### src/rtl/ucsbece154b_gshare_predictor_pkg.sv
// Shared definitions for the gshare predictor: opcodes, counter encodings,
// default sizes and the saturating counter update.
package ucsbece154b_gshare_predictor_pkg;

  localparam int DEF_NUM_BTB_ENTRIES = 32;
  localparam int DEF_NUM_GHR_BITS    = 5;

  localparam logic [6:0] op_branch = 7'b1100011;
  localparam logic [6:0] op_jal    = 7'b1101111;

  typedef enum logic [1:0] {
    CTR_SNT = 2'b00,
    CTR_WNT = 2'b01,
    CTR_WT  = 2'b10,
    CTR_ST  = 2'b11
  } ctr_e;

  // Saturating 2-bit counter step; holds at the strong states.
  function automatic logic [1:0] ctrNext(input logic [1:0] c, input logic taken);
    if (taken) return (c == CTR_ST)  ? c : c + 2'd1;
    else       return (c == CTR_SNT) ? c : c - 2'd1;
  endfunction

endpackage

### src/rtl/ucsbece154b_btb.sv
// Direct-mapped branch target buffer. Addresses are word addresses (PC[31:2]).
// Read is combinational from current contents; a write lands on the clock edge
// and overwrites whatever occupied the index.
module ucsbece154b_btb
  import ucsbece154b_gshare_predictor_pkg::*;
#(
  parameter int NUM_BTB_ENTRIES = DEF_NUM_BTB_ENTRIES
) (
  input  logic        clk,
  input  logic        reset,
  input  logic [29:0] rdAddr,
  output logic        rdHit,
  output logic [31:0] rdTarget,
  output logic        rdIsJump,
  input  logic        wrEn,
  input  logic [29:0] wrAddr,
  input  logic [31:0] wrTarget,
  input  logic        wrIsJump
);

  localparam int IW = $clog2(NUM_BTB_ENTRIES);
  localparam int TW = 30 - IW;

  logic [NUM_BTB_ENTRIES-1:0]         valid;
  logic [NUM_BTB_ENTRIES-1:0]         isJump;
  logic [NUM_BTB_ENTRIES-1:0][TW-1:0] tags;
  logic [NUM_BTB_ENTRIES-1:0][31:0]   targets;
  logic [IW-1:0]                      rIdx, wIdx;

  assign rIdx     = rdAddr[IW-1:0];
  assign wIdx     = wrAddr[IW-1:0];
  assign rdHit    = valid[rIdx] && (tags[rIdx] == rdAddr[29:IW]);
  assign rdTarget = rdHit ? targets[rIdx] : 32'd0;
  assign rdIsJump = rdHit && isJump[rIdx];

  // Valid bits: the only state that needs clearing on reset.
  always_ff @(posedge clk or posedge reset) begin
    if (reset)     valid       <= '0;
    else if (wrEn) valid[wIdx] <= 1'b1;
  end

  // Payload arrays: meaningless until their valid bit is set.
  always_ff @(posedge clk) begin
    if (wrEn) begin
      tags[wIdx]    <= wrAddr[29:IW];
      targets[wIdx] <= wrTarget;
      isJump[wIdx]  <= wrIsJump;
    end
  end

endmodule

### src/rtl/ucsbece154b_gshare_predictor.sv
// Gshare predictor: BTB + PHT indexed by GHR^PC, speculative GHR with
// checkpoints carried F->D->E so execute can train and repair the history.
module ucsbece154b_gshare_predictor
  import ucsbece154b_gshare_predictor_pkg::*;
#(
  parameter int NUM_BTB_ENTRIES = DEF_NUM_BTB_ENTRIES,
  parameter int NUM_GHR_BITS    = DEF_NUM_GHR_BITS
) (
  input  logic        clk,
  input  logic        reset,
  input  logic [31:0] pcf_i,
  input  logic [6:0]  opf_i,
  input  logic        stallf_i,
  input  logic        stalld_i,
  input  logic        flushd_i,
  input  logic        flushe_i,
  input  logic        branche_i,
  input  logic        jumpe_i,
  input  logic        takene_i,
  input  logic [31:0] pce_i,
  input  logic [31:0] targete_i,
  input  logic        mispredicte_i,
  output logic        takenf_o,
  output logic [31:0] targetf_o
);

  localparam int G     = NUM_GHR_BITS;
  localparam int PHT_N = 1 << G;

  typedef struct packed {
    logic         vld;
    logic         isBranch;
    logic [G-1:0] phtIdx;
    logic [G-1:0] ghr;
  } ckpt_t;

  logic [G-1:0]            ghr, ghrNext, phtIdxF;
  logic [PHT_N-1:0][1:0]   pht;
  ckpt_t                   ckptF, ckptD, ckptE;
  logic                    isBranchF, isJalF;
  logic                    btbHit, btbIsJump, btbWrEn;
  logic [31:0]             btbTarget;
  logic                    unusedBits;

  assign isBranchF = (opf_i == op_branch);
  assign isJalF    = (opf_i == op_jal);
  assign phtIdxF   = ghr ^ pcf_i[G+1:2];

  ucsbece154b_btb #(.NUM_BTB_ENTRIES(NUM_BTB_ENTRIES)) btb (
    .clk      (clk),
    .reset    (reset),
    .rdAddr   (pcf_i[31:2]),
    .rdHit    (btbHit),
    .rdTarget (btbTarget),
    .rdIsJump (btbIsJump),
    .wrEn     (btbWrEn),
    .wrAddr   (pce_i[31:2]),
    .wrTarget (targete_i),
    .wrIsJump (jumpe_i)
  );

  assign takenf_o  = btbHit && ((isJalF && btbIsJump) || (isBranchF && pht[phtIdxF][1]));
  assign targetf_o = btbTarget;

  // Only resolved-taken branches/jumps from a live E slot allocate.
  assign btbWrEn = ckptE.vld && (branche_i || jumpe_i) && takene_i;

  // A stalled fetch feeds a bubble into decode.
  assign ckptF = '{vld: !stallf_i, isBranch: isBranchF, phtIdx: phtIdxF, ghr: ghr};

  // Byte-offset PC bits and the E-slot branch flag are not needed for lookup.
  assign unusedBits = ^{pcf_i[1:0], pce_i[1:0], ckptE.isBranch};

  // Checkpoint pipeline: D holds on decode stall, flushes clear their slot.
  always_ff @(posedge clk or posedge reset) begin
    if (reset) begin
      ckptD <= '0;
      ckptE <= '0;
    end else begin
      if (flushd_i)       ckptD <= '0;
      else if (!stalld_i) ckptD <= ckptF;
      if (flushe_i)       ckptE <= '0;
      else                ckptE <= ckptD;
    end
  end

  // Next history: repair from the E checkpoint wins over speculative shift.
  always_comb begin
    ghrNext = ghr;
    if (mispredicte_i && branche_i)
      ghrNext = {ckptE.ghr[G-2:0], takene_i};
    else if (mispredicte_i && jumpe_i)
      ghrNext = ckptE.ghr;
    else if (isBranchF && !stallf_i && !flushd_i && !mispredicte_i)
      ghrNext = {ghr[G-2:0], takenf_o};
  end

  // Global history register.
  always_ff @(posedge clk or posedge reset) begin
    if (reset) ghr <= '0;
    else       ghr <= ghrNext;
  end

  // PHT training with the index captured at fetch time.
  always_ff @(posedge clk or posedge reset) begin
    if (reset)
      pht <= {PHT_N{CTR_WNT}};
    else if (ckptE.vld && branche_i)
      pht[ckptE.phtIdx] <= ctrNext(pht[ckptE.phtIdx], takene_i);
  end

endmodule
### config.mk
export PLATFORM = asap7
export DESIGN_NAME = ucsbece154b_gshare_predictor
export DESIGN_NICKNAME = d
export VERILOG_FILES = /design/src/rtl/ucsbece154b_gshare_predictor_pkg.sv /design/src/rtl/ucsbece154b_btb.sv /design/src/rtl/ucsbece154b_gshare_predictor.sv
export SDC_FILE = /design/constraint.sdc
export NUM_CORES = 2
export LEC_CHECK = 0
export BUFFER_PORTS_ARGS = -buffer_cell BUFx2_ASAP7_75t_R
export CAP_MARGIN = 20
export CELL_PAD_IN_SITES_DETAIL_PLACEMENT = 1
export CELL_PAD_IN_SITES_GLOBAL_PLACEMENT = 2
export CORE_MARGIN = 1
export CORE_UTILIZATION = 40
export CORNER = WC
export CTS_BUF_LIST = BUFx8_ASAP7_75t_R
export CTS_CLUSTER_DIAMETER = 5
export DETAILED_ROUTE_END_ITERATION = 10
export PLACE_DENSITY = 0.8
export SLEW_MARGIN = 10
export SYNTH_ARGS = -nofsm -noshare
export SYNTH_HDL_FRONTEND = slang
export SYNTH_SLANG_ARGS = --single-unit
### constraint.sdc
# times in ps, capacitances in fF
create_clock -name clk -period 2120 [get_ports clk]
set_input_delay 424 -clock clk [delete_from_list [all_inputs] [get_ports clk]]
set_output_delay 424 -clock clk [all_outputs]
set_load 10 [all_outputs]
# [Yosys cells after proc, flatten, opt, wreduce, memory -nomap -nowiden]
# Index checks and enable logic that the tools add are counted.
# Widths: inputs -> output; s select.
[totals] regBits=1980 in_bits=113 output_inout_bits=33 word_cells=178
[classes] n_addsub=2 order_cmp=6 eq_ne=5 mux=35 bitwise=2 n_reduce_logical=22
[ops] cell="$bwmux 1024" n=1
[ops] cell="$bwmux 800" n=1
[ops] cell="$bmux 32 s5" n=1
[ops] cell="$demux 32 s5" n=1
[ops] cell="$bmux 25 s5" n=1
[ops] cell="$demux 25 s5" n=1
[ops] cell="$mux 32" n=3
[ops] cell="$bwmux 64" n=1
[ops] cell="$mux 25" n=2
[ops] cell="$mux 12" n=3
[ops] cell="$bwmux 32" n=1
[ops] cell="$or 32x32->32" n=1
[ops] cell="$eq 25x25->1" n=1
[ops] cell="$lt 5x6->1 const B" n=4
[ops] cell="$bmux 2 s5" n=2
[ops] cell="$logic_and 1x1->1" n=15
[ops] cell="$mux 5" n=3
[ops] cell="$eq 7x7->1 const B" n=2
[ops] cell="$mux 2" n=7
[ops] cell="$bmux 1 s5" n=2
[ops] cell="$demux 2 s5" n=1
[ops] cell="$ge 5x1->1 const B" n=2
[ops] cell="$demux 1 s5" n=1
[ops] cell="$xor 5x5->5" n=1
[ops] cell="9 further kinds" n=14

# [Logic depth before layout (Yosys ltp)]
[depth] ltp_word=11 ltp_mapped=15

# [Hierarchy]
# A second synthesis with hierarchy kept.
[hier_totals] cells_unflattened=10891 area_unflattened_um2=1358.098
[modules_own_cells] mod="ucsbece154b_btb" n_inst=1 cells_per_inst=10303 area_each_um2=1277.456
[modules_own_cells] mod="ucsbece154b_gshare_predictor" n_inst=1 cells_per_inst=588 area_each_um2=80.642

# [Worst setup path after synthesis]
# Ideal clock, no wire load.
[synth_timing] path_kind="in2out" startpoint="in pcf_i[3]" endpoint="out targetf_o[0]" arrival_time_ps=1040.1 t_required_ps=1696.0 path_slack_ps=655.9 path_stages=13 n_path_buf=3 cell_sequence="BUFx12f INVx8 BUFx12f BUFx2 NAND2x1 AO33x2 OA21x2 OR4x1 XNOR2x2 AND5x1 AND5x1 AND3x4 AND3x1"
[synth_via] elab_chain_cells=5 elab_cells_between_ends=9 classes_between="eq/ne (1); mux (7); reduce/logical (1)"
[synth_lines] item="from (decl)" line_no="ucsbece154b_gshare_predictor.sv:11" text="input logic [31:0] pcf_i,"
[synth_lines] item="$bmux 25 s5" line_no="ucsbece154b_btb.sv:32" text="assign rdHit = valid[rIdx] && (tags[rIdx] == rdAddr[29:IW]);"
[synth_lines] item="$mux 25 (implied by the code)" line_no="ucsbece154b_btb.sv:32"
[synth_lines] item="$eq 25x25->1" line_no="ucsbece154b_btb.sv:32"
[synth_lines] item="$logic_and 1x1->1" line_no="ucsbece154b_btb.sv:32"
[synth_lines] item="$mux 32 (*)" line_no="ucsbece154b_btb.sv:33" text="assign rdTarget = rdHit ? targets[rIdx] : 32'd0;"
[synth_lines] item="to (decl)" line_no="ucsbece154b_gshare_predictor.sv:24" text="output logic [31:0] targetf_o"
# Mark *: on every way between the ends. The rest lies on a longest branch, timed or not. The select of a mux whose other input is x is not followed.

# [Final worst setup path]
[layout_timing] startpoint="in pcf_i[3]" endpoint="out targetf_o[4]"
# The elaborated chain is that of the path after synthesis.

==> results_dict.tcl <==
set metrics [dict create \
    h-tree-depth 5 \
    clkSinkCount 1979 \
    numCtsBuffers 324 \
    clock_latency_ps 191 \
    wl_m2_mm 14.2 \
    drt_iter0_drc 2076 \
    synth_top_flop_cell "DFFHQNx1" \
    dp_hpwl_mm 20.2 \
    rsz0062_at_grt "no" \
    start_util_pct 40.2 \
    yosys_warnings 1 \
    leakagePower_nw 16100 \
    die_width_um 60.0 \
    root_buffer "BUFx8" \
    ys_ff_latch 1979 \
    fillers 20100 \
    gr-usage-all-layers_pct 11.2 \
    drtAntennaViolNets 0 \
    crit_path_max_fanout 91 \
    netlist_area_um2 1350 \
    synth_most_common_cell "AO21x1" \
    dr.max_layer_used "M5" \
    outcome "complete, no violations" \
    seq_area_frac_synth_pct 43.7 \
    worstPathArrival_ps 1484 \
    syn_area_per_cell_um2 0.126 \
    core_area_um2 3350 \
    post_cts_resized 0 \
    p_per_area_nw_per_um2 1530 \
    period_minus_slack_ps 1908 \
    slew_viol_final 0 \
    fmax_mhz 524 \
    ir_drop_mv 0.524 \
    grt_pass1_vias 85700 \
    crit_path_end_kind "output port" \
    finalCritPeriodShare_pct 90.0 \
    drv_cap 0 \
    gr-total-overflow 0 \
    worst_pin_slew_ps 278 \
    synth_common_cells "1973 x AO21x1, 1889 x NOR2x1, 1856 x DFFHQNx1, 1143 x NAND2x1, 931 x BUFx2" \
    synth_top_area_share_pct 40.2 \
    clk_pin_slew_worst_paths_ps 20 \
    dr_wl_m3_mm 16.9 \
    synth_area_leader_cell "DFFHQNx1" \
    finalWirelength_mm 34.9 \
    total_power_mw 2.15 \
    io_buffers 141 \
    final_net_count 10600 \
    synthTopCellsByArea "DFFHQNx1 40%, AO21x1 13%, NOR2x1 12%, NAND2x1 7.4%, OA211x2 6.6%" \
    area_growth_pct 4.25 \
    cts_tree "built" \
    finClkSkew_ps 14.0 \
    setup_violations 0 \
    firstDrtPassIters 4 \
    hold_path.class "reg -> reg" \
    die_y_um 60.0 \
    die_area_um2 3600 \
    timing.final.hold_violations 0 \
    clk_path_buf_depth 4 \
    required_ps 1696 \
    dr_total_vias 93200 \
    wl_per_cell_um 3.08 \
    rows 214 \
    syn_inst 10700 \
    async_reset_ff_share_pct 6.22 \
    routed_via_density 8.22 \
    holdBufCountCts 0 \
    dr_wl_m4_mm 2.95 \
    slew_headroom_pct 13.0 \
    synth_cell_types 47 \
    start_kind "input port" \
    io_pins 146 \
    grt_start_max_net_pins 151 \
    drcViolationCount 0 \
    grt_pass1_wl_mm 50.7 \
    drive_above_1_share_pct 19.3 \
    place_congestion 0.560 \
    postCtsSetupBuffers 0 \
    worstSetupPathType "in -> out" \
    fin_tns_setup_ps 0 \
    num_antenna_cells 0 \
]
## where the power goes
part	internal [mW]	switching (mW)	leakage [nW]
Clock	0.486	0.367	1420
Sequential	0.962	0.0489	6490
Combinational	0.144	0.123	8190
## per-stage QoR
stage                     setup WS (ps)  cells  cell area [µm²]  hold WS [ps]  utilization [%]
after global routing                179  11300             1400          86.2             41.9
final                               212  11300             1400          81.7             41.9
after CTS                           245  11300             1400          82.8             41.8
after global placement              252  10800             1320          84.8             39.5
after floorplan                     656  10800             1350          81.5                -
after detailed placement            251  10800             1320          85.6             39.5
## metal layers
layer / up-vias / GRT usage, %
M7: - / 0
M6: 0 / 0
M2: 53500 / 27.0
M1: 34800 / -
M3: 4242 / 23.2
M4: 637 / 2.22
M5: 0 / 1.88
## logic make-up (layout without fill, tap and decap cells)
kind of cell / Yosys count / in the layout / share of synthesized area [%]
compound gates: 3038 / 3038 / 22.3
xor+xnor: 29 / 29 / 0.346
fa+ha+maj: 2 / 2 / 0.0195
buf+inv: 1785 / 1679 / 8.29
flops: 1979 / 1979 / 43.7
other cells: 1 / 123 / 0.00325
simple gates: 3837 / 3837 / 25.3
## final cells by class
class | count | area, µm² | share of cell area (%)
Multi-Input combinational cell | 6906 | 646 | 46.0
Sequential cell | 1979 | 588 | 41.9
Clock buffer | 369 | 64.6 | 4.60
Inverter | 784 | 35.1 | 2.50
Timing Repair Buffer | 322 | 30.0 | 2.14
Tap cell | 644 | 18.8 | 1.34
Clock inverter | 204 | 15.0 | 1.07
Tie cell | 123 | 5.38 | 0.384
## cell usage in the layout, fill, tap and decap left out, types with 8 or more instances in the layout
cell	n
AO21x1	1973
NOR2x1	1889
DFFHQNx1	1856
NAND2x1	1143
INVx1	833
OA211x2	763
BUFx8	372
OR3x1	358
AND3x1	181
BUFx2	171
DFFASRHQNx1	123
TIEHIx1	123
OA21x2	122
AND2x2	117
AO33x2	82
BUFx5	65
BUFx3	62
OR2x2	49
INVx2	44
INVx3	40
OR4x1	36
INVx4	36
AND3x4	30
XNOR2x2	22
OAI21x1	21
AO221x1	21
INVx5	17
INVx6	14
BUFx6f	14
AND4x1	13
OA33x2	12
AOI21x1	9
AOI22x1	8
## worst max-delay path: stages
cell,delay (ps)
BUFx8,46
CKINVDCx20,44
BUFx24,70
BUFx6f,86
NAND2x1,23
AO33x2,69
OA21x2,39
OR4x1,71
XNOR2x2,53
AND5x1,56
AND5x1,80
AND3x4,90
BUFx6f,74
AND3x4,51
BUFx2,61
## path summary, 6_finish.rpt
check                                      end  slack (ps)  cells past startpoint                  from
hold reg to reg             ckptE[7]$_DFF_PP0_          82                      1  ckptD[7]$_DFFE_PP0P_
max in group asynchronous  pht[40]$_DFFE_PP1P_        1571                      3                 reset
setup / recovery                  targetf_o[4]         212                     15              pcf_i[3]
setup reg to reg           pht[52]$_DFFE_PP1P_        1298                     10    ckptE[5]$_DFF_PP0_
hold / removal              ckptE[7]$_DFF_PP0_          82                      1  ckptD[7]$_DFFE_PP0P_
min in group asynchronous  pht[63]$_DFFE_PP0P_         287                      2                 reset
## flip-flops by register name (all words and copies together), names as in the netlist
name / count
btb.isJump: 32
pht: 64
btb.valid: 32
ckptE: 11
btb.targets: 1024
ckptD: 11
ghr: 5
btb.tags: 800
Power figures use the tool's default switching activity.
